Note: the PDK is modified. The flow below ran on ASAP7 with modified .lib files, in which the cells' delays, pin capacitances and power were randomly rescaled. The results are therefore not those of the original ASAP7. The other PDK files (.lef, .gds, wire RC) are unchanged.

<file path="config.mk">
export PLATFORM = asap7
export DESIGN_NAME = ftsd_scan_engine_flat
export DESIGN_NICKNAME = d
export VERILOG_FILES = /design/src/rtl/ftsd_pkg.sv /design/src/rtl/ftsd_scan_engine_if.sv /design/src/rtl/ftsd_prescaler.sv /design/src/rtl/ftsd_scan_engine.sv /design/src/flat_wrapper.sv
export SDC_FILE = /design/constraint.sdc
export NUM_CORES = 1
export LEC_CHECK = 0
export BUFFER_PORTS_ARGS = -buffer_cell BUFx2_ASAP7_75t_R
export CAP_MARGIN = 20
export CELL_PAD_IN_SITES_DETAIL_PLACEMENT = 0
export CELL_PAD_IN_SITES_GLOBAL_PLACEMENT = 1
export CORE_ASPECT_RATIO = 1.4
export CORE_UTILIZATION = 43
export CORNER = TC
export CTS_CLUSTER_DIAMETER = 40
export CTS_CLUSTER_SIZE = 28
export DETAILED_ROUTE_END_ITERATION = 12
export PLACE_DENSITY = 0.87
export REMOVE_ABC_BUFFERS = 1
export SLEW_MARGIN = 20
export SYNTH_ARGS = -nofsm -noshare
export SYNTH_HDL_FRONTEND = slang
export SYNTH_SLANG_ARGS = --single-unit
export TC_NLDM_LIB_FILES = /design/modified/asap7sc7p5t_AO_RVT_TT_nldm_211120.lib /design/modified/asap7sc7p5t_INVBUF_RVT_TT_nldm_220122.lib /design/modified/asap7sc7p5t_OA_RVT_TT_nldm_211120.lib /design/modified/asap7sc7p5t_SIMPLE_RVT_TT_nldm_211120.lib /design/modified/asap7sc7p5t_SEQ_RVT_TT_nldm_220123.lib
</file>
<file path="constraint.sdc">
# times in ps, capacitances in fF
create_clock -name clk -period 340 [get_ports clk]
set_input_delay 68 -clock clk [delete_from_list [all_inputs] [get_ports clk]]
set_output_delay 68 -clock clk [all_outputs]
set_load 2 [all_outputs]
</file>
<file path="src/rtl/ftsd_pkg.sv">
// Shared constants and helpers for the seven-segment scan engine.
package ftsd_pkg;

  localparam int unsigned FTSD_N_DIGITS             = 4;
  localparam int unsigned FTSD_DW                   = 3;
  localparam int unsigned FTSD_PRESCALE_100HZ       = 50000;
  localparam int unsigned FTSD_BLANK_DEFAULT        = 500;
  localparam int unsigned FTSD_BLINK_FRAMES_DEFAULT = 64;
  localparam int unsigned FTSD_MAX_DIGITS           = 32;

  // Active-low anode select: digit idx of n drives bit n-1-idx low.
  function automatic logic [FTSD_MAX_DIGITS-1:0] anode_onehot_n(input int unsigned idx,
                                                                input int unsigned n);
    return ~(FTSD_MAX_DIGITS'(1) << (n - 1 - idx));
  endfunction

endpackage

</file>
<file path="src/rtl/ftsd_scan_engine_if.sv">
// Producer-facing bus of the scan engine: digit codes and controls in, anode/code drive out.
interface ftsd_scan_engine_if import ftsd_pkg::*; #(
  parameter int unsigned N_DIGITS = FTSD_N_DIGITS,
  parameter int unsigned DW       = FTSD_DW
) ();

  localparam int unsigned IW = (N_DIGITS > 1) ? $clog2(N_DIGITS) : 1;

  logic                   en;
  logic [N_DIGITS*DW-1:0] digits;
  logic [N_DIGITS-1:0]    dig_en;
  logic [N_DIGITS-1:0]    blink;
  logic [N_DIGITS-1:0]    ftsd_ctl;
  logic [DW-1:0]          ftsd;
  logic [IW-1:0]          digit_idx;
  logic                   frame_start;

  modport master (
    output en, digits, dig_en, blink,
    input  ftsd_ctl, ftsd, digit_idx, frame_start
  );

  modport slave (
    input  en, digits, dig_en, blink,
    output ftsd_ctl, ftsd, digit_idx, frame_start
  );

endinterface

</file>
<file path="src/rtl/ftsd_prescaler.sv">
// Modulo-MOD counter with synchronous clear; exposes its next value and a wrap strobe.
module ftsd_prescaler #(
  parameter int unsigned MOD = 2,
  parameter int unsigned W   = 1
) (
  input  logic         clk,
  input  logic         rst,
  input  logic         clr,
  input  logic         inc,
  output logic [W-1:0] count_next_c,
  output logic         tc_c
);

  logic [W-1:0] count;

  always_comb begin
    tc_c         = inc && !clr && (count == W'(MOD - 1));
    count_next_c = count;
    if (clr || tc_c) begin
      count_next_c = '0;
    end else if (inc) begin
      count_next_c = count + W'(1);
    end
  end

  always_ff @(posedge clk or posedge rst) begin
    if (rst) count <= '0;
    else     count <= count_next_c;
  end

endmodule

</file>
<file path="src/rtl/ftsd_scan_engine.sv">
// Self-timed seven-segment multiplexer: slot timing, frame snapshot, ghost blanking and blink.
// Output registers are loaded from next-state so they line up with the counters they describe.
module ftsd_scan_engine import ftsd_pkg::*; #(
  parameter int unsigned N_DIGITS     = FTSD_N_DIGITS,
  parameter int unsigned DW           = FTSD_DW,
  parameter int unsigned PRESCALE     = FTSD_PRESCALE_100HZ,
  parameter int unsigned BLANK_CYCLES = FTSD_BLANK_DEFAULT,
  parameter int unsigned BLINK_FRAMES = FTSD_BLINK_FRAMES_DEFAULT
) (
  input logic                clk,
  input logic                rst,
  ftsd_scan_engine_if.slave  bus
);

  localparam int unsigned IW = (N_DIGITS > 1) ? $clog2(N_DIGITS) : 1;
  localparam int unsigned CW = $clog2(PRESCALE);
  localparam int unsigned FW = (BLINK_FRAMES > 1) ? $clog2(BLINK_FRAMES) : 1;

  logic                         running, running_n;
  logic [IW-1:0]                idx, idx_n;
  logic                         phase, phase_n;
  logic [N_DIGITS-1:0][DW-1:0]  shadow, shadow_n;
  logic [CW-1:0]                cnt_n;
  logic [FW-1:0]                frame_cnt_unused;
  logic                         clr, slot_tc, frame_tc, last_slot, frame_wrap, lit;
  logic [N_DIGITS-1:0]          ctl_q, ctl_n;
  logic [DW-1:0]                ftsd_q, ftsd_n;
  logic                         fs_q, fs_n;

  // Disabled, or first enabled edge: restart the scan at slot 0, cnt 0.
  assign clr        = !bus.en || !running;
  assign last_slot  = (idx == IW'(N_DIGITS - 1));
  assign frame_wrap = slot_tc && last_slot;

  ftsd_prescaler #(.MOD(PRESCALE), .W(CW)) u_slot (
    .clk          (clk),
    .rst          (rst),
    .clr          (clr),
    .inc          (1'b1),
    .count_next_c (cnt_n),
    .tc_c         (slot_tc)
  );

  ftsd_prescaler #(.MOD(BLINK_FRAMES), .W(FW)) u_frame (
    .clk          (clk),
    .rst          (rst),
    .clr          (clr),
    .inc          (frame_wrap),
    .count_next_c (frame_cnt_unused),
    .tc_c         (frame_tc)
  );

  // Next-state: slot index, blink phase, frame snapshot.
  always_comb begin
    idx_n     = idx;
    phase_n   = phase;
    shadow_n  = shadow;
    running_n = bus.en;
    if (clr) begin
      idx_n   = '0;
      phase_n = 1'b0;
    end else begin
      if (slot_tc)  idx_n   = last_slot ? '0 : idx + IW'(1);
      if (frame_tc) phase_n = ~phase;
    end
    if ((bus.en && !running) || frame_wrap) shadow_n = bus.digits;
  end

  // Output values derived from next-state; enable and blink masks are taken live.
  always_comb begin
    lit    = bus.en && (cnt_n >= CW'(BLANK_CYCLES)) && bus.dig_en[idx_n] &&
             !(bus.blink[idx_n] && phase_n);
    ctl_n  = lit ? N_DIGITS'(anode_onehot_n(32'(idx_n), N_DIGITS)) : '1;
    fs_n   = bus.en && (idx_n == '0) && (cnt_n == '0);
    ftsd_n = shadow_n[idx_n];
  end

  always_ff @(posedge clk or posedge rst) begin
    if (rst) begin
      running <= 1'b0;
      idx     <= '0;
      phase   <= 1'b0;
      shadow  <= '0;
      ctl_q   <= '1;
      ftsd_q  <= '0;
      fs_q    <= 1'b0;
    end else begin
      running <= running_n;
      idx     <= idx_n;
      phase   <= phase_n;
      shadow  <= shadow_n;
      ctl_q   <= ctl_n;
      ftsd_q  <= ftsd_n;
      fs_q    <= fs_n;
    end
  end

  assign bus.ftsd_ctl    = ctl_q;
  assign bus.ftsd        = ftsd_q;
  assign bus.digit_idx   = idx;
  assign bus.frame_start = fs_q;

endmodule
</file>
<file path="src/flat_wrapper.sv">
// flat-port wrapper written by rule: the top's interface ports become plain ports
module ftsd_scan_engine_flat import ftsd_pkg::*;
#(
  parameter int unsigned N_DIGITS     = FTSD_N_DIGITS,
  parameter int unsigned DW           = FTSD_DW,
  parameter int unsigned PRESCALE     = FTSD_PRESCALE_100HZ,
  parameter int unsigned BLANK_CYCLES = FTSD_BLANK_DEFAULT,
  parameter int unsigned BLINK_FRAMES = FTSD_BLINK_FRAMES_DEFAULT
)
  (clk, rst, bus_en, bus_digits, bus_dig_en, bus_blink, bus_ftsd_ctl, bus_ftsd, bus_digit_idx, bus_frame_start);
  ftsd_scan_engine_if #(.N_DIGITS(N_DIGITS), .DW(DW)) bus_i ();
  input logic clk;
  input logic rst;
  input wire logic [$bits(bus_i.en)-1:0] bus_en;
  input wire logic [$bits(bus_i.digits)-1:0] bus_digits;
  input wire logic [$bits(bus_i.dig_en)-1:0] bus_dig_en;
  input wire logic [$bits(bus_i.blink)-1:0] bus_blink;
  output wire logic [$bits(bus_i.ftsd_ctl)-1:0] bus_ftsd_ctl;
  output wire logic [$bits(bus_i.ftsd)-1:0] bus_ftsd;
  output wire logic [$bits(bus_i.digit_idx)-1:0] bus_digit_idx;
  output wire logic [$bits(bus_i.frame_start)-1:0] bus_frame_start;
  assign bus_i.en = bus_en;
  assign bus_i.digits = bus_digits;
  assign bus_i.dig_en = bus_dig_en;
  assign bus_i.blink = bus_blink;
  assign bus_ftsd_ctl = bus_i.ftsd_ctl;
  assign bus_ftsd = bus_i.ftsd;
  assign bus_digit_idx = bus_i.digit_idx;
  assign bus_frame_start = bus_i.frame_start;
  ftsd_scan_engine #(.N_DIGITS(N_DIGITS), .DW(DW), .PRESCALE(PRESCALE), .BLANK_CYCLES(BLANK_CYCLES), .BLINK_FRAMES(BLINK_FRAMES)) u_core (.clk(clk), .rst(rst), .bus(bus_i));
endmodule
</file>
<file path="asap7_excerpts/config.mk">
# Excerpt of asap7/config.mk
# A value set with ?= is a default, which the design's own settings replace.
export DONT_USE_CELLS          = *x1p*_ASAP7* *xp*_ASAP7*
export DONT_USE_CELLS          += SDF* ICG*
export PLACE_DENSITY ?= 0.60
export MIN_ROUTING_LAYER       ?= M2
export MIN_CLK_ROUTING_LAYER   ?= M4
export MAX_ROUTING_LAYER       ?= M7
</file>
<file path="asap7_excerpts/tech.lef">
# Excerpt of asap7/lef/asap7_tech_1x_201209.lef
LAYER M1
  TYPE ROUTING ;
  DIRECTION VERTICAL ;
  PITCH 0.036 ;
  WIDTH 0.018 ;
END M1
LAYER M2
  TYPE ROUTING ;
  DIRECTION HORIZONTAL ;
  WIDTH 0.018 ;
  PITCH 0.045 0.036 ;
END M2
LAYER M3
  TYPE ROUTING ;
  DIRECTION VERTICAL ;
  PITCH 0.036 ;
  WIDTH 0.018 ;
END M3
LAYER M4
  TYPE ROUTING ;
  DIRECTION HORIZONTAL ;
  PITCH 0.048 ;
  WIDTH 0.024 ;
END M4
LAYER M5
  TYPE ROUTING ;
  DIRECTION VERTICAL ;
  PITCH 0.048 ;
  WIDTH 0.024 ;
END M5
LAYER M6
  TYPE ROUTING ;
  DIRECTION HORIZONTAL ;
  PITCH 0.064 ;
  WIDTH 0.032 ;
END M6
LAYER M7
  TYPE ROUTING ;
  DIRECTION VERTICAL ;
  PITCH 0.064 ;
  WIDTH 0.032 ;
  TYPE ROUTING ;
  DIRECTION VERTICAL ;
END M7
# Excerpt of asap7/lef/asap7sc7p5t_28_R_1x_220121a.lef
SITE asap7sc7p5t
  CLASS CORE ;
  SIZE 0.054 BY 0.270 ;
END asap7sc7p5t
</file>
<file path="asap7_excerpts/setRC.tcl">
# Excerpt of asap7/setRC.tcl
# kohm/um and fF/um, for estimates until the routed wires are extracted.
set_layer_rc -layer M2 -resistance 4.62311E-02 -capacitance 1.84542E-01
set_layer_rc -layer M3 -resistance 3.63251E-02 -capacitance 1.53955E-01
set_layer_rc -layer M4 -resistance 2.03083E-02 -capacitance 1.89434E-01
set_layer_rc -layer M5 -resistance 1.93005E-02 -capacitance 1.71593E-01
set_layer_rc -layer M6 -resistance 1.18619E-02 -capacitance 1.76146E-01
set_layer_rc -layer M7 -resistance 1.25311E-02 -capacitance 1.47030E-01
set_wire_rc -signal -resistance 3.23151E-02 -capacitance 1.73323E-01
set_wire_rc -clock -resistance 5.13971E-02 -capacitance 1.44549E-01
</file>
<file path="asap7_excerpts/modified/cells.lib">
/* modified .lib: these are not the original PDK's values */
/* An excerpt, not the whole library; the values are the modified ones that the flow read. It holds,
   for a selection of cell families, the type with the most total area after synthesis (run 1). It
   also covers part of the worst setup path after layout (run 1). Delay tables are given for some
   arcs of that path, cut to the rows and columns near its slews and loads. The other tables are
   samples, cut to their first index points. Units and nominal conditions, the same in each file,
   are given once. Other cells, attributes and tables are omitted. */
/* /design/modified/asap7sc7p5t_AO_RVT_TT_nldm_211120.lib (modified) */
library (asap7sc7p5t_AO_RVT_TT_nldm_211120) {
  delay_model : table_lookup;
  capacitive_load_unit (1,ff);
  leakage_power_unit : "1pW";
  time_unit : "1ps";
  voltage_unit : "1V";
  nom_voltage : 0.7;
  lu_table_template (delay_template_7x7_x1) {
    variable_1 : input_net_transition;
    variable_2 : total_output_net_capacitance;
  }
  cell (AO21x2_ASAP7_75t_R) {
    area : 0.10206;
    pin (Y) {
      direction : output;
      function : "(A1 * A2) + (B)";
      timing () {
        related_pin : "A1";
        timing_sense : positive_unate;
        timing_type : combinational;
        cell_fall (delay_template_7x7_x1) {
          index_1 ("5, 10");
          index_2 ("1.44, 2.88, 5.76");
          values ( \
            "22.1011, 25.2809, 30.5021", \
            "23.3794, 26.543, 31.7759" \
          );
        }
      }
    }
    pin (A1) {
      direction : input;
      capacitance : 0.411691;
    }
    pin (A2) {
      direction : input;
      capacitance : 0.423132;
    }
    pin (B) {
      direction : input;
      capacitance : 0.42361;
    }
  }
  cell (AOI211x1_ASAP7_75t_R) {
    area : 0.17496;
    leakage_power () {
      value : 115.032;
    }
    pin (Y) {
      direction : output;
      function : "(!A1 * !B * !C) + (!A2 * !B * !C)";
    }
    pin (A1) {
      direction : input;
      capacitance : 0.6078;
    }
    pin (A2) {
      direction : input;
      capacitance : 0.669743;
    }
    pin (B) {
      direction : input;
      capacitance : 0.651697;
    }
    pin (C) {
      direction : input;
      capacitance : 0.713501;
    }
  }
}
/* /design/modified/asap7sc7p5t_INVBUF_RVT_TT_nldm_220122.lib (modified) */
library (asap7sc7p5t_INVBUF_RVT_TT_nldm_211120) {
  lu_table_template (delay_template_7x7_x1) {
    variable_1 : input_net_transition;
    variable_2 : total_output_net_capacitance;
  }
  cell (BUFx3_ASAP7_75t_R) {
    area : 0.08748;
    leakage_power () {
      value : 249.656;
    }
    pin (Y) {
      direction : output;
      function : "A";
      timing () {
        related_pin : "A";
        timing_sense : positive_unate;
        timing_type : combinational;
        cell_rise (delay_template_7x7_x1) {
          index_1 ("5, 10");
          index_2 ("1.44, 2.88, 5.76");
          values ( \
            "18.8632, 21.8239, 27.0161", \
            "21.0428, 23.9888, 29.1778" \
          );
        }
      }
    }
    pin (A) {
      direction : input;
      capacitance : 0.541447;
    }
  }
  cell (INVx1_ASAP7_75t_R) {
    area : 0.04374;
    leakage_power () {
      value : 109.991;
    }
    pin (Y) {
      direction : output;
      function : "!A";
      timing () {
        related_pin : "A";
        timing_sense : negative_unate;
        timing_type : combinational;
        cell_rise (delay_template_7x7_x1) {
          index_1 ("5, 10, 20");
          index_2 ("0.72, 1.44");
          values ( \
            "6.00922, 8.56189", \
            "7.56844, 10.1058", \
            "10.0861, 13.2837" \
          );
        }
      }
    }
    pin (A) {
      direction : input;
      capacitance : 0.508341;
    }
  }
}
/* /design/modified/asap7sc7p5t_OA_RVT_TT_nldm_211120.lib (modified) */
library (asap7sc7p5t_OA_RVT_TT_nldm_211120) {
  lu_table_template (delay_template_7x7_x1) {
    variable_1 : input_net_transition;
    variable_2 : total_output_net_capacitance;
  }
  cell (OAI21x1_ASAP7_75t_R) {
    area : 0.11664;
    leakage_power () {
      value : 235.343;
    }
    pin (Y) {
      direction : output;
      function : "(!A1 * !A2) + (!B)";
      timing () {
        related_pin : "A1";
        timing_sense : negative_unate;
        timing_type : combinational;
        cell_rise (delay_template_7x7_x1) {
          index_1 ("5, 10");
          index_2 ("0.72, 1.44");
          values ( \
            "7.23212, 9.22698", \
            "8.29402, 10.3089" \
          );
        }
      }
    }
    pin (A1) {
      direction : input;
      capacitance : 1.00116;
    }
    pin (A2) {
      direction : input;
      capacitance : 0.857247;
    }
    pin (B) {
      direction : input;
      capacitance : 1.12562;
    }
  }
}
/* /design/modified/asap7sc7p5t_SIMPLE_RVT_TT_nldm_211120.lib (modified) */
library (asap7sc7p5t_SIMPLE_RVT_TT_nldm_211120) {
  lu_table_template (delay_template_7x7_x1) {
    variable_1 : input_net_transition;
    variable_2 : total_output_net_capacitance;
  }
  power_lut_template (power_template_7x7_x1) {
    variable_1 : input_transition_time;
    variable_2 : total_output_net_capacitance;
  }
  cell (AND2x2_ASAP7_75t_R) {
    area : 0.08748;
    leakage_power () {
      value : 149.786;
    }
    pin (Y) {
      direction : output;
      function : "(A * B)";
    }
    pin (A) {
      direction : input;
      capacitance : 0.425327;
    }
    pin (B) {
      direction : input;
      capacitance : 0.463163;
    }
  }
  cell (AND3x2_ASAP7_75t_R) {
    area : 0.10206;
    pin (Y) {
      direction : output;
      function : "(A * B * C)";
      timing () {
        related_pin : "C";
        timing_sense : positive_unate;
        timing_type : combinational;
        cell_fall (delay_template_7x7_x1) {
          index_1 ("10, 20, 40");
          index_2 ("1.44, 2.88, 5.76");
          values ( \
            "22.8018, 26.2664, 32.2976", \
            "27.1786, 30.6311, 36.7104", \
            "34.6507, 38.1815, 44.2824" \
          );
        }
      }
    }
    pin (A) {
      direction : input;
      capacitance : 0.519603;
    }
    pin (B) {
      direction : input;
      capacitance : 0.484708;
    }
    pin (C) {
      direction : input;
      capacitance : 0.51402;
    }
  }
  cell (NAND2x1_ASAP7_75t_R) {
    area : 0.08748;
    leakage_power () {
      value : 98.5343;
    }
    pin (Y) {
      direction : output;
      function : "(!A) + (!B)";
      internal_power () {
        related_pin : "B";
        rise_power (power_template_7x7_x1) {
          index_1 ("5, 10, 20");
          index_2 ("0.72, 1.44, 2.88");
          values ( \
            "0.164811, 0.171367, 0.176677", \
            "0.158327, 0.163464, 0.169405", \
            "0.151913, 0.155821, 0.161741" \
          );
        }
      }
    }
    pin (A) {
      direction : input;
      capacitance : 0.752539;
    }
    pin (B) {
      direction : input;
      capacitance : 0.752652;
    }
  }
  cell (NAND3x1_ASAP7_75t_R) {
    area : 0.16038;
    pin (Y) {
      direction : output;
      function : "(!A) + (!B) + (!C)";
      timing () {
        related_pin : "A";
        timing_sense : negative_unate;
        timing_type : combinational;
        cell_fall (delay_template_7x7_x1) {
          index_1 ("20, 40, 80");
          index_2 ("2.88, 5.76, 11.52");
          values ( \
            "22.6021, 32.8078, 53.229", \
            "29.0022, 40.9402, 61.2588", \
            "36.8568, 52.8401, 77.4426" \
          );
        }
      }
    }
    pin (A) {
      direction : input;
      capacitance : 0.983121;
    }
    pin (B) {
      direction : input;
      capacitance : 0.957851;
    }
    pin (C) {
      direction : input;
      capacitance : 0.91808;
    }
  }
  cell (NOR2x1_ASAP7_75t_R) {
    area : 0.08748;
    leakage_power () {
      value : 94.3722;
    }
    pin (Y) {
      direction : output;
      function : "(!A * !B)";
      timing () {
        related_pin : "A";
        timing_sense : negative_unate;
        timing_type : combinational;
        cell_rise (delay_template_7x7_x1) {
          index_1 ("5, 10, 20");
          index_2 ("0.72, 1.44");
          values ( \
            "8.16661, 10.6354", \
            "9.48967, 11.9779", \
            "11.5903, 14.3591" \
          );
        }
      }
    }
    pin (A) {
      direction : input;
      capacitance : 0.791074;
    }
    pin (B) {
      direction : input;
      capacitance : 0.803572;
    }
  }
  cell (OR3x1_ASAP7_75t_R) {
    area : 0.08748;
    leakage_power () {
      value : 165.961;
    }
    pin (Y) {
      direction : output;
      function : "(A) + (B) + (C)";
      internal_power () {
        related_pin : "C";
        rise_power (power_template_7x7_x1) {
          index_1 ("5, 10");
          index_2 ("0.72, 1.44, 2.88");
          values ( \
            "0.0656869, 0.0684352, 0.0708064", \
            "0.063265, 0.0659622, 0.0687636" \
          );
        }
      }
    }
    pin (A) {
      direction : input;
      capacitance : 0.603339;
    }
    pin (B) {
      direction : input;
      capacitance : 0.564123;
    }
    pin (C) {
      direction : input;
      capacitance : 0.564415;
    }
  }
  cell (OR4x1_ASAP7_75t_R) {
    area : 0.10206;
    pin (Y) {
      direction : output;
      function : "(A) + (B) + (C) + (D)";
      timing () {
        related_pin : "D";
        timing_sense : positive_unate;
        timing_type : combinational;
        cell_fall (delay_template_7x7_x1) {
          index_1 ("20, 40");
          index_2 ("2.88, 5.76");
          values ( \
            "53.2388, 64.9468", \
            "56.8077, 68.5121" \
          );
        }
      }
    }
    pin (A) {
      direction : input;
      capacitance : 0.608098;
    }
    pin (B) {
      direction : input;
      capacitance : 0.562892;
    }
    pin (C) {
      direction : input;
      capacitance : 0.558733;
    }
    pin (D) {
      direction : input;
      capacitance : 0.578577;
    }
  }
  cell (OR4x2_ASAP7_75t_R) {
    area : 0.11664;
    pin (Y) {
      direction : output;
      function : "(A) + (B) + (C) + (D)";
      timing () {
        related_pin : "D";
        timing_sense : positive_unate;
        timing_type : combinational;
        cell_fall (delay_template_7x7_x1) {
          index_1 ("5, 10, 20");
          index_2 ("1.44, 2.88, 5.76");
          values ( \
            "48.1554, 53.1485, 60.9965", \
            "49.2736, 54.2736, 62.1279", \
            "51.247, 56.2312, 64.1004" \
          );
        }
      }
    }
    pin (A) {
      direction : input;
      capacitance : 0.606137;
    }
    pin (B) {
      direction : input;
      capacitance : 0.562609;
    }
    pin (C) {
      direction : input;
      capacitance : 0.55929;
    }
    pin (D) {
      direction : input;
      capacitance : 0.577053;
    }
  }
  cell (TIEHIx1_ASAP7_75t_R) {
    area : 0.04374;
    leakage_power () {
      value : 1.35032;
    }
    pin (H) {
      direction : output;
      function : "1";
    }
  }
  cell (XOR2x2_ASAP7_75t_R) {
    area : 0.16038;
    leakage_power () {
      value : 330.227;
    }
    pin (Y) {
      direction : output;
      function : "(A * !B) + (!A * B)";
      timing () {
        related_pin : "A";
        timing_sense : positive_unate;
        timing_type : combinational;
        when : "!B";
        cell_rise (delay_template_7x7_x1) {
          index_1 ("5, 10");
          index_2 ("1.44, 2.88, 5.76");
          values ( \
            "26.6529, 31.1731, 38.92", \
            "28.0487, 32.5658, 40.3126" \
          );
        }
      }
    }
    pin (A) {
      direction : input;
      capacitance : 0.635378;
    }
    pin (B) {
      direction : input;
      capacitance : 0.670701;
    }
  }
}
/* /design/modified/asap7sc7p5t_SEQ_RVT_TT_nldm_220123.lib (modified) */
library (asap7sc7p5t_SEQ_RVT_TT_nldm_220123) {
  lu_table_template (delay_template_7x7) {
    variable_1 : input_net_transition;
    variable_2 : total_output_net_capacitance;
  }
  power_lut_template (passive_power_template_7x1) {
    variable_1 : input_transition_time;
  }
  cell (DFFASRHQNx1_ASAP7_75t_R) {
    area : 0.37908;
    leakage_power () {
      value : 597.309;
    }
    pin (QN) {
      direction : output;
      function : "IQN";
      timing () {
        related_pin : "CLK";
        timing_sense : non_unate;
        timing_type : rising_edge;
        cell_rise (delay_template_7x7) {
          index_1 ("20, 40");
          index_2 ("1.44, 2.88, 5.76");
          values ( \
            "52.3331, 59.5798, 71.5674", \
            "57.0618, 64.3178, 76.3088" \
          );
        }
      }
    }
    pin (CLK) {
      direction : input;
      capacitance : 0.342545;
      internal_power () {
        when : "(!D * !RESETN * !SETN * !QN)";
        rise_power (passive_power_template_7x1) {
          index_1 ("5, 10, 20");
          values ( \
            "0.170889, 0.169029, 0.165906" \
          );
        }
      }
    }
    pin (D) {
      direction : input;
      capacitance : 0.415642;
    }
    pin (RESETN) {
      direction : input;
      capacitance : 0.547445;
    }
    pin (SETN) {
      direction : input;
      capacitance : 0.798793;
    }
    ff (IQN,IQNN) {
      clear : "!SETN";
      clocked_on : "CLK";
      next_state : "!D";
      preset : "!RESETN";
    }
  }
}
</file>
(results with the modified .lib)
; After elaboration in Yosys (flattened, before gate mapping)
; Index checks and enable logic that the tools add are counted.
[totals]
elab_cells = 62
input_bits = 23
out_inout_bits = 10
ff_bits = 46
[classes]
bitwise = 2
shifts = 1
n_reduce_logical = 22
eq_ne = 3
muxes = 16
n_lt_le_gt_ge = 2
add_sub_neg = 4
[op_table]
columns = operator, n
row1 = $shl 1x32->4 const A, 1
row2 = $add 16x1->16 const B, 1
row3 = $eq 16x16->1 const B, 1
row4 = $ge 16x9->1 const B, 1
row5 = $logic_not 16->1, 1
row6 = $mux 16, 1
row7 = $mux 12, 1
row8 = $mux 6, 2
row9 = $logic_and 1x1->1, 11
row10 = $add 6x1->6 const B, 1
row11 = $bmux 3 s2, 1
row12 = $eq 6x6->1 const B, 1
row13 = $mux 2, 3
row14 = $bmux 1 s2, 2
row15 = $logic_not 1->1, 4
row16 = $logic_or 1x1->1, 4
row17 = $mux 1, 4
row18 = $mux 4, 1
row19 = $not 4->4, 1
row20 = $lt 2x3->1 const B, 1
row21 = $mux 3, 1
row22 = $sub 2x2->3 const A, 1
row23 = $add 2x1->2 const B, 1
row24 = $eq 2x2->1 const B, 1
row25 = 3 further kinds, 3

; Depth between registers and ports, before layout
; Gate-level depths: netlist (run 1).
[logic_depth]
ltp_word = 13
mapped_depth = 10
depth_no_buf = 8

; By module
; A second synthesis (run 1) with hierarchy kept.
[unflattened]
cells_unflattened = 276
hier_area_um2 = 39.337
[modules_own_cells]
columns = mod, instances, area_per_inst_um2, cells_per_inst, seq_area_each_um2
row1 = ftsd_scan_engine, 1, 20.179, 144, 9.098
row2 = ftsd_prescaler (u_core.u_slot), 1, 14.813, 103, 6.065
row3 = ftsd_prescaler (u_core.u_frame), 1, 4.345, 29, 2.274

; Worst setup path before layout (run 1)
; Ideal clock, no wire load.
[synth_path]
kind = reg2reg
start = reg u_core.u_slot.count[9]
end = reg u_core.u_frame.count[4]
path_stages_with_launch = 10
arrival_time_ps = 349.6
path_buffers = 2
period_less_slack_ps = 365.4
slack_ps = -25.4
required_ps = 324.2
setup_time_ps = 15.8
path_cell_list = DFFASRHQNx1 > BUFx6f > OR4x1 > OR3x1 > OR4x1 > OR3x1 > OR3x1 > NAND2x1 > OA211x2 > BUFx3
[synth_between]
elab_chain_len = 7
word_cells_on_any_way = 8
classes_between = 1 x eq/ne / 1 x mux / 6 x reduce/logical
[synth_lines]
columns = item, line_no
row1 = from (decl), ftsd_prescaler.sv:14  ; logic [W-1:0] count;
row2 = from (signal assigned), ftsd_prescaler.sv:28  ; else count <= count_next_c;
row3 = $eq 16x16->1 *, ftsd_prescaler.sv:17  ; tc_c = inc && !clr && (count == W'(MOD - 1));
row4 = $logic_and 1x1->1 *, ftsd_prescaler.sv:17
row5 = $logic_and 1x1->1 *, ftsd_scan_engine.sv:33  ; assign frame_wrap = slot_tc && last_slot;
row6 = $logic_and 1x1->1 (2 in series), ftsd_prescaler.sv:17
row7 = $logic_or 1x1->1, ftsd_prescaler.sv:19  ; if (clr || tc_c) begin
row8 = $mux 6 / $reduce_bool 2->1 (equally long branches), --
row9 = to (signal assigned), ftsd_prescaler.sv:28
row10 = to (decl), ftsd_prescaler.sv:14
; Every way passes the cells marked *; elsewhere a longest branch is shown, timed or not.
; A chain may end at the register's enable or synchronous reset.

; Worst setup path in the final report (run 1)
[layout_path]
start = reg u_core.u_slot.count[11]
end = reg u_core.ctl_q[3] (netlist: u_core.bus.ftsd_ctl[3])
[layout_between]
elab_chain_len = 11
word_cells_on_any_way = 26
classes_between = 2 x add/sub / 1 x order compare / 1 x eq/ne / 1 x shift / 10 x mux / 1 x bitwise / 10 x reduce/logical
[layout_lines]
columns = item, line_no
row1 = $eq 16x16->1, ftsd_prescaler.sv:17
row2 = $logic_and 1x1->1, ftsd_prescaler.sv:17
row3 = $logic_and 1x1->1, ftsd_scan_engine.sv:33
row4 = $logic_and 1x1->1 (2 in series), ftsd_prescaler.sv:17
row5 = $mux 1, ftsd_scan_engine.sv:64  ; if (frame_tc) phase_n = ~phase;
row6 = $mux 1, ftsd_scan_engine.sv:59  ; if (clr) begin
row7 = via u_core.phase_n, ftsd_scan_engine.sv:21  ; logic phase, phase_n;
row8 = $logic_and 1x1->1, ftsd_scan_engine.sv:72  ; !(bus.blink[idx_n] && phase_n);
row9 = $logic_not 1->1, ftsd_scan_engine.sv:72
row10 = $logic_and 1x1->1, ftsd_scan_engine.sv:71  ; lit = bus.en && (cnt_n >= CW'(BLANK_CYCLES)) && bus.dig_en[idx_n] &&
row11 = $mux 4, ftsd_scan_engine.sv:73  ; ctl_n = lit ? N_DIGITS'(anode_onehot_n(32'(idx_n), N_DIGITS)) : '1;
row12 = via u_core.ctl_n[3], ftsd_scan_engine.sv:26  ; logic [N_DIGITS-1:0] ctl_q, ctl_n;
row13 = to (signal assigned), ftsd_scan_engine.sv:92  ; ctl_q <= ctl_n;
row14 = to (decl), ftsd_scan_engine.sv:26
; The timed path passes the listed nets, and every way through them passes these cells. The select of a mux whose other input is x is not followed.

; Use of the excerpt's cells after synthesis (run 1)
[synth_cells_by_type]
columns = cell_type, n, area_um2
row1 = DFFASRHQNx1, 46, 17.438
row2 = NAND2x1, 19, 1.662
row3 = OR3x1, 18, 1.575
row4 = AND2x2, 16, 1.400
row5 = INVx1, 28, 1.225
row6 = XOR2x2, 7, 1.123
row7 = OAI21x1, 9, 1.050
row8 = NOR2x1, 9, 0.787
row9 = OR4x1, 7, 0.714
row10 = OR4x2, 6, 0.700
row11 = AOI211x1, 3, 0.525
row12 = BUFx3, 5, 0.437
row13 = NAND3x1, 1, 0.160
row14 = AND3x2, 1, 0.102
row15 = AO21x2, 1, 0.102
row16 = TIEHIx1, 1, 0.044
row17 = types not in the excerpt (20), 72, 8.092
row18 = total, 249, 37.135

; Cell delays on the worst setup path of the routed design (run 1)
; With extracted wires. A load is pins plus wire; the timer also models wire resistance, so a delay can differ from the table's value at that load.
[layout_launch]
kind = reg2reg
launch_clk_at_ps = 68.2
[layout_path_arcs]
columns = cell_type, arc, edges, input_wire_delay_ps, in_slew_ps, fanout, load_cap_fF, cell_delay_ps
row1 = DFFASRHQNx1, CLK -> QN, rise -> rise, 0.0, 25.9, 4, 2.50, 59.0
row2 = AND4x1, B -> Y, rise -> rise, 0.1, 30.9, 2, 1.74, 45.8
row3 = NAND3x1, A -> Y, rise -> fall, 0.2, 27.8, 5, 3.70, 28.1
row4 = OR4x1, D -> Y, fall -> fall, 0.4, 39.8, 4, 3.51, 59.2
row5 = OR3x1, B -> Y, fall -> fall, 0.3, 36.3, 1, 0.70, 36.6
row6 = AND3x2, C -> Y, fall -> fall, 0.1, 12.8, 2, 1.03, 23.0
row7 = AO21x2, A1 -> Y, fall -> fall, 0.0, 9.5, 4, 2.75, 26.0
row8 = OR4x2, D -> Y, fall -> fall, 0.2, 14.6, 1, 0.57, 47.1
[layout_path_end]
arrival_time_ps = 394.3
required_ps = 402.0
slack_ps = 7.7

(results with the modified .lib)
==> results of run 1 <==
==> area by class of cell <==
class	instances	area, um^2
multi-input combinational	162	17.4
tie	46	2.01
timing repair buffer	48	3.73
inverter	29	1.28
fill	461	39.1
tap	80	2.33
clock buffer	7	0.656
sequential	46	17.4
==> per-stage QoR <==
stage / utilization, % / setup TNS [ps] / setup slack (ps)
after floorplan: - / -9.09 / -2.75
after global placement: 52.4 / 0 / 8.65
after detailed placement: 52.4 / 0 / 4.62
after CTS: 53.2 / 0 / 1.66
after global routing: 53.4 / 0 / 0.826
final: 53.4 / 0 / 7.67
==> worst register-to-register path, stage by stage, from the launching register on <==
cell and delay [ps]:
DFFASRHQNx1 59, AND4x1 46, NAND3x1 28, OR4x1 60
OR3x1 37, AND3x2 23, AO21x2 26, OR4x2 47
==> placed cells by master, fill, tap and decap left out, types with 3 or more instances in the layout <==
master	instances
AND3x1	12
AOI211x1	3
AO33x2	3
XNOR2x2	4
INVx1	28
OR4x2	6
AND4x1	3
NAND2x1	19
BUFx4	5
OA21x2	9
OR4x1	7
NOR2x1	9
TIEHIx1	46
OR2x2	9
NOR3x1	4
OA211x2	7
OAI21x1	9
OR3x1	18
AND2x2	16
XOR2x2	7
BUFx2	34
DFFASRHQNx1	46
BUFx3	16
AOI21x1	4
==> power groups by stage <==
stage	Combinational, mW	Clock, mW	Sequential [mW]
final	0.0296	0.0589	0.0764
after global routing	0.0323	0.0656	0.0767
after CTS	0.0295	0.0603	0.0763
after detailed placement	0.0293	0	0.0785
after global placement	0.0291	0	0.0784
after floorplan	0.0211	0	0.0782
==> state kept, by name, summed over array words and instances (netlist names) <==
| name | cells |
|---|---|
| u_core.u_slot.count | 16 |
| u_core.shadow | 12 |
| u_core.u_frame.count | 6 |
| u_core.bus.ftsd_ctl | 4 |
| u_core.bus.ftsd | 3 |
| u_core.bus.digit_idx | 2 |
| u_core.bus.frame_start | 1 |
| u_core.phase | 1 |
| u_core.running | 1 |
==> worst max path at each step <==
stage / slack [ps] / to / start
CTS: 2 / u_core.bus.ftsd_ctl[3] / u_core.u_slot.count[9]
global placement: 9 / u_core.bus.ftsd_ctl[1] / u_core.u_slot.count[14]
finish: 8 / u_core.bus.ftsd_ctl[3] / u_core.u_slot.count[11]
floorplan: -3 / u_core.u_frame.count[4] / u_core.u_slot.count[9]
detailed placement: 5 / u_core.bus.ftsd_ctl[3] / u_core.u_slot.count[9]
global route: 0.8 / u_core.bus.ftsd_ctl[3] / u_core.u_slot.count[11]
==> repair_timing <==
| item | CTS | global route |
|---|---|---|
| setup buffers | 0 | 1 |
| endpoints found under the setup margin | 0 | 10 |
| endpoints found under the hold margin | 0 | 0 |
==> cell families after synthesis <==
group	synth area share [%]
compound gates	13.8
xor+xnor	4.75
simple gates	28.0
buf+inv	6.40
other cells	0.118
flops	47.0
==> layer usage <==
layer / up-vias / GRT usage [%] / share of wire [%]
M1: 976 / - / -
M3: 104 / 14.0 / 52
M2: 1359 / 14.1 / 37
M5: 0 / 2.35 / 3.5
M7: - / 0 / 0
M4: 17 / 2.05 / 7.6
M6: 0 / 0 / 0
==> results.json, run 1 <==
{
  "hold_end": "u_core.running",
  "hp-class": "input port to register",
  "ios": 33,
  "stdcell_area_um2": 44.8,
  "drv_cap": 0,
  "rows": 40,
  "finalPower_mw": 0.165,
  "routedWlPerCell_um": 1.57,
  "critPathMaxStageDelay_ps": 59,
  "ys.flop_type": "DFFASRHQNx1",
  "cp_num_buf_inv": 0,
  "dr_wl_m4_um": 50,
  "synth_cell_types": 36,
  "seq_power_share_pct": 46.3,
  "placed_cell_area_um2": 44.0,
  "comb_power_share_pct": 18.0,
  "p_leak_nw": 49.4,
  "fmax_mhz": 3010,
  "stdcell_count": 418,
  "cp.required_ps": 402,
  "ir_worst_vdd_uv": 1580,
  "drc": 0,
  "hp-start": "bus_en",
  "port_buffers": 32,
  "ys_top_cells_by_area": "DFFASRHQNx1 47%, NAND2x1 4.5%, OR3x1 4.2%",
  "synth_common_cells": "46 x DFFASRHQNx1, 28 x INVx1, 19 x NAND2x1",
  "clk_latency_ps": 68,
  "crit_chain": "AND4x1 -> NAND3x1 -> OR4x1 -> OR3x1 -> AND3x2 -> AO21x2 -> OR4x2",
  "critical-path-top-delay-family": "simple AND/OR/NAND/NOR gates",
  "p_int_mw": 0.105,
  "skew_ps": 4.23,
  "m2_length_um": 244,
  "worst_pin_slew_ps": 126,
  "outcome": "complete, no violations",
  "clkPwrFrac_pct": 35.7,
  "holdWs_ps": 11.5,
  "drt-pass1-iter-count": 3,
  "vias_per_cell": 5.88,
  "die_h_um": 13.0,
  "clk_pin_slew_ps": 26,
  "hold-path-cell-count": 1,
  "ys_seq_area_share_pct": 47.0,
  "wl_um": 657,
  "grt_use_total_pct": 6.68,
  "dp.cells": 409,
  "crit_fanout": 5,
  "cts_sinks": 46,
  "grt_pass1_vias": 2392,
  "ys_seq_elements": 46,
  "wl_m3_um": 339,
  "r2r_end": "u_core.bus.ftsd_ctl[3]",
  "drv_slew": 0,
  "vias": 2456,
  "yosys.area.top_type": "DFFASRHQNx1",
  "cts_buffers": 5,
  "area_growth_pct": 20.7,
  "antennaDiodeCount": 0,
  "p_sw_mw": 0.0595,
  "dieArea_um2": 128,
  "worstSetupPathType": "register to register",
  "relSlewSlack_pct": 60.7,
  "synth_area_um2": 37.1,
  "synth_top_area_share_pct": 47.0,
  "synth.most_common_cell": "DFFASRHQNx1",
  "finalSetupViolCount": 0,
  "netlist_instances": 249,
  "drive_gt1_share_pct": 36.7,
  "postRouteAntennaNets": 0,
  "grt_pass1_wl_um": 1090,
  "cts_tree": "built",
  "r2r_setup_slack_ps": 8,
  "period_share_pct": 97.7,
  "final_nets": 361,
  "cts-root-buf": "BUFx4",
  "synth-async-reset-ratio_pct": 100,
  "worst-path-stages": 7,
  "grt_max_degree": 23,
  "core_um2": 84.0,
  "hpwlAfterDp_um": 512,
  "h-tree-depth": 2,
  "worstSetupStartpointType": "register",
  "r2r_cells": 7,
  "clock_path_buffers": 2,
  "synth_area_per_cell_um2": 0.149,
  "hold_viol_final": 0,
  "end_kind": "register",
  "cts_resized": 0,
  "slowest_stage": "OR4x1",
  "cp.arrival_ps": 394,
  "power_density_nw_per_um2": 3680,
  "p_sw_share_pct": 36.1,
  "yosysWarnings": 1,
  "initial_core_util_pct": 44.2,
  "globalplace.congestion": 0.560,
  "cts_hold_buf": 0,
  "timing.rr.start": "u_core.u_slot.count[11]",
  "dr.first_iter.drc_count": 30,
  "post-route-min-period_ps": 332,
  "rsz0062_at_grt": "false",
  "grt.overflow.total": 0,
  "die_w_um": 9.85
}
No activity file was read; power rests on OpenSTA's default activity.
==> inputs of run 2 (changes only) <==
Settings changed: PLACE_DENSITY 0.87 to 0.75.
(results with the modified .lib)
==> results.json, run 2 (synthesis gave the netlist of run 1 again) <==
{
  "worstSetupStartpointType": "register",
  "comb_power_share_pct": 16.8,
  "fmax_mhz": 3010,
  "final_nets": 366,
  "dr.first_iter.drc_count": 33,
  "postRouteAntennaNets": 0,
  "die_h_um": 13.0,
  "stdcell_area_um2": 45.7,
  "clk_pin_slew_ps": 26,
  "area_growth_pct": 23.0,
  "rsz0062_at_grt": "false",
  "drt-pass1-iter-count": 4,
  "cp.required_ps": 405,
  "clk_latency_ps": 69,
  "power_density_nw_per_um2": 3900,
  "skew_ps": 3.52,
  "vias_per_cell": 5.90,
  "clkPwrFrac_pct": 40.3,
  "grt_pass1_wl_um": 1110,
  "initial_core_util_pct": 44.2,
  "grt_max_degree": 25,
  "die_w_um": 9.85,
  "seq_power_share_pct": 42.9,
  "cts_hold_buf": 0,
  "p_sw_share_pct": 35.5,
  "cts_sinks": 46,
  "fill_cells": 484,
  "ir_worst_vdd_uv": 1660,
  "grt_pass1_vias": 2440,
  "core_um2": 84.0,
  "reg.largest.list": "u_core.u_slot.count x16, u_core.shadow x12, u_core.u_frame.count x6",
  "critical-path-top-delay-family": "simple AND/OR/NAND/NOR gates",
  "p_int_mw": 0.115,
  "p_leak_nw": 51.7,
  "hold_viol_final": 0,
  "end_kind": "register",
  "drc": 0,
  "worst_pin_slew_ps": 153,
  "routedWlPerCell_um": 1.67,
  "hpwlAfterDp_um": 544,
  "crit_chain": "OR4x1 -> OR3x1 -> OR4x1 -> OR3x1 -> AND3x2 -> AO21x2 -> OR4x2",
  "globalplace.congestion": 0.574,
  "wl_um": 706,
  "finalSetupViolCount": 0,
  "critPathMaxStageDelay_ps": 62,
  "p_sw_mw": 0.0632,
  "ios": 33,
  "grt_use_total_pct": 6.87,
  "post-route-min-period_ps": 332,
  "vias": 2503,
  "cts_buffers": 5,
  "top_register": "u_core.u_slot.count",
  "grt.overflow.total": 0,
  "worstSetupPathType": "register to register",
  "rows": 40,
  "drv_cap": 0,
  "slowest_stage": "DFFASRHQNx1",
  "hp-class": "input port to register",
  "largest_register_ffs": 16,
  "crit_fanout": 4,
  "cp.arrival_ps": 398,
  "dieArea_um2": 128,
  "most-common-layout-cells": "46 x DFFASRHQNx1, 46 x TIEHIx1, 33 x BUFx2",
  "placed_cell_area_um2": 44.3,
  "cts_tree": "built",
  "clock_path_buffers": 2,
  "port_buffers": 32,
  "cts-root-buf": "BUFx4",
  "period_share_pct": 97.8,
  "outcome": "complete, no violations",
  "cp_num_buf_inv": 0,
  "relSlewSlack_pct": 52.3,
  "antennaDiodeCount": 0,
  "h-tree-depth": 2,
  "holdWs_ps": 10.6,
  "drv_slew": 0,
  "drive_gt1_share_pct": 38.4
}
-- run 2: what timing repair did --
item / in CTS / in global routing
pin swaps: 0 / 2
endpoints found under the setup margin: 2 / 9
setup buffers: 0 / 3
resized for setup: 1 / 2
endpoints found under the hold margin: 0 / 0
gates cloned: 0 / 1
-- run 2: routing by layer --
layer | wire (um) | track usage (%)
M7 | 0 | 0
M4 | 39 | 1.67
M5 | 23 | 2.25
M3 | 398 | 16.2
M2 | 246 | 13.0
M6 | 0 | 0
-- run 2: power by group through the flow --
stage | registers (mW) | logic (mW) | clock network [mW]
4_1_cts | 0.0763 | 0.0297 | 0.0728
3_5_place_dp | 0.0786 | 0.0295 | 0
5_1_grt | 0.0767 | 0.0323 | 0.0781
6_report | 0.0763 | 0.0300 | 0.0717
2_1_floorplan | 0.0782 | 0.0211 | 0
3_3_place_gp | 0.0784 | 0.0294 | 0
-- run 2: cell type report --
| type | count | area, um^2 | area share, % |
|---|---|---|---|
| Tap cell | 80 | 2.33 | 5.11 |
| Timing Repair Buffer | 53 | 4.29 | 9.39 |
| Clock buffer | 8 | 0.904 | 1.98 |
| Sequential cell | 46 | 17.4 | 38.2 |
| Tie cell | 46 | 2.01 | 4.41 |
| Multi-Input combinational cell | 162 | 17.4 | 38.1 |
| Inverter | 29 | 1.28 | 2.81 |
-- run 2: path summary, 6_finish.rpt --
path	slack, ps	to	cells past startpoint	start
min reg2reg	44	u_core.shadow[1]	1	u_core.shadow[1]
max	8	u_core.bus.ftsd_ctl[0]	7	u_core.u_slot.count[8]
max in group asynchronous	199	u_core.u_slot.count[3]	3	rst
max reg2reg	8	u_core.bus.ftsd_ctl[0]	7	u_core.u_slot.count[8]
min in group asynchronous	39	u_core.bus.ftsd[1]	2	rst
min	11	u_core.running	1	bus_en
-- run 2: stage by stage --
| step | worst slack [ps] | std cells | util (%) | TNS, ps | total power, mW |
|---|---|---|---|---|---|
| finish | 7.50 | 424 | 54.4 | 0 | 0.178 |
| global route | 0.0982 | 424 | 54.4 | 0 | 0.187 |
| floorplan | -2.75 | 282 | - | -9.09 | 0.0992 |
| global placement | 1.13 | 412 | 52.7 | 0 | 0.108 |
| detailed placement | -1.39 | 412 | 52.7 | -1.39 | 0.108 |
| CTS | 2.23 | 420 | 53.8 | 0 | 0.179 |
-- run 2: worst reg2reg max path: cells and delay by family, from the launching register on --
family,cells,stage delay (ps)
AND/OR/NAND/NOR,6,241
AO/OA/AOI/OAI,1,26
flip-flops,1,62
==> inputs of run 3 (changes only) <==
==> constraint.sdc (replaced) <==
# times in ps, capacitances in fF
create_clock -name clk -period 340 [get_ports clk]
set_input_delay 34 -clock clk [delete_from_list [all_inputs] [get_ports clk]]
set_output_delay 34 -clock clk [all_outputs]
set_load 2 [all_outputs]
(results with the modified .lib)
==> results.json, run 3 (synthesis gave the netlist of run 1 again) <==
{
  "outcome": "complete, no violations",
  "hpwlAfterDp_um": 536,
  "rsz0062_at_grt": "false",
  "cts-root-buf": "BUFx4",
  "die_w_um": 9.85,
  "initial_core_util_pct": 44.2,
  "clk_pin_slew_ps": 28,
  "busiest_layer": "M3",
  "antennaDiodeCount": 0,
  "drc": 0,
  "r2r_cells": 7,
  "dieArea_um2": 128,
  "rows": 40,
  "grt_max_degree": 29,
  "wl_m3_um": 405,
  "drv_cap": 0,
  "die_h_um": 13.0,
  "r2r_end": "u_core.bus.ftsd_ctl[2]",
  "grt_util_m2_pct": 13.8,
  "grt.overflow.total": 0,
  "most-common-layout-cells": "47 x BUFx2, 46 x DFFASRHQNx1, 46 x TIEHIx1",
  "crit_fanout": 4,
  "end_kind": "register",
  "relSlewSlack_pct": 62.4,
  "hold_viol_final": 0,
  "placed_cell_area_um2": 44.4,
  "vias_per_cell": 5.90,
  "period_share_pct": 98.0,
  "clock_path_buffers": 2,
  "setup_tns_ps": 0,
  "worstSetupStartpointType": "register",
  "cts_tree": "built",
  "timing.final.ws_setup_ps": 6.78,
  "worstSetupPathType": "register to register",
  "cp.required_ps": 404,
  "fin_util_pct": 56.1,
  "grt_use_total_pct": 7.02,
  "power_density_nw_per_um2": 4050,
  "pre_cts_ws_ps": -0.119,
  "m2_length_um": 241,
  "p_leak_nw": 54.2,
  "cp_num_buf_inv": 0,
  "r2r_setup_slack_ps": 7,
  "hp-start": "bus_dig_en[1]",
  "skew_ps": 4.26,
  "use_m3_pct": 16.1,
  "h-tree-depth": 2,
  "fmax_mhz": 3000,
  "largest_register_ffs": 16,
  "clk_latency_ps": 70,
  "critPathMaxStageDelay_ps": 62,
  "crit_chain": "OR4x1 -> OR3x1 -> OR4x1 -> OR3x1 -> AND3x2 -> AO21x2 -> OR4x2",
  "drv_slew": 0,
  "drive_gt1_share_pct": 41.2,
  "worst_pin_slew_ps": 120,
  "hold_end": "u_core.bus.ftsd_ctl[2]",
  "slowest_stage": "DFFASRHQNx1",
  "drt-pass1-iter-count": 4,
  "port_buffers": 32,
  "routedWlPerCell_um": 1.62,
  "grt_pass1_wl_um": 1140,
  "ios": 33,
  "timing.rr.start": "u_core.u_slot.count[8]",
  "finalSetupViolCount": 0,
  "vias": 2592,
  "cts_buffers": 5,
  "holdWs_ps": 6.18,
  "hp-class": "input port to register",
  "postRouteAntennaNets": 0,
  "layout_commonest_cell": "BUFx2",
  "worst-path-stages": 7,
  "critical-path-top-delay-family": "simple AND/OR/NAND/NOR gates",
  "wl_um": 710,
  "stdcell_area_um2": 47.1,
  "reg.largest.list": "u_core.u_slot.count x16, u_core.shadow x12, u_core.u_frame.count x6",
  "grt_pass1_vias": 2465,
  "globalplace.congestion": 0.557,
  "post-route-min-period_ps": 333,
  "cts_sinks": 46,
  "dr.first_iter.drc_count": 30,
  "top_register": "u_core.u_slot.count",
  "hold-path-cell-count": 3,
  "core_um2": 84.0,
  "dr_wl_m4_um": 37,
  "ir_worst_vdd_uv": 2090,
  "final_nets": 381,
  "area_growth_pct": 26.8,
  "grt_use_m4_pct": 1.64,
  "cp.arrival_ps": 398
}
## run 3: how the worst max path moves through the flow
stage | slack, ps | endpoint | startpoint
4_1_cts | 1 | u_core.bus.ftsd_ctl[2] | u_core.u_slot.count[8]
2_1_floorplan | -3 | u_core.u_frame.count[4] | u_core.u_slot.count[9]
6_report | 7 | u_core.bus.ftsd_ctl[2] | u_core.u_slot.count[8]
3_3_place_gp | -0.3 | u_core.bus.ftsd[2] | u_core.u_slot.count[9]
3_5_place_dp | -0.1 | u_core.bus.ftsd[2] | u_core.u_slot.count[9]
5_1_grt | 0.7 | u_core.bus.ftsd[0] | u_core.u_slot.count[5]
## run 3: through the flow
stage / instances / total power, mW
after floorplan: 282 / 0.0992
after global placement: 413 / 0.108
after detailed placement: 413 / 0.108
after CTS: 436 / 0.193
after global routing: 439 / 0.200
final: 439 / 0.191
## run 3: tightest hold or removal path, delay by kind of cell
kind	cells	cell delay, ps
and+or+nand+nor	1	15
buffers and inverters	2	24
## run 3: final cells by class
class | count | area [um^2]
tie | 46 | 2.01
timing repair buffer | 68 | 5.44
tap | 80 | 2.33
fill | 457 | 36.9
clock buffer | 6 | 0.948
clock inverter | 2 | 0.146
multi-input combinational | 162 | 17.5
sequential | 46 | 17.4
inverter | 29 | 1.28
## run 3: report_power, final
part	internal, mW	switching (mW)
Clock	0.0381	0.0446
Combinational	0.0127	0.0190
Sequential	0.0732	0.00314
## run 3: timing repair
item	in CTS	in global routing
pin swaps	0	4
resized for setup	1	4
hold buffers	15	0
endpoints found under the hold margin	35	0
setup buffers	0	2
endpoints found under the setup margin	2	9
cloned	0	1
## run 3: layer usage
layer  part of all wire, %  vias up
M6                       0        0
M2                      34     1455
M3                      57       94
M4                     5.2       26
M5                     3.7        0
M1                       -     1017
M7                       0        -
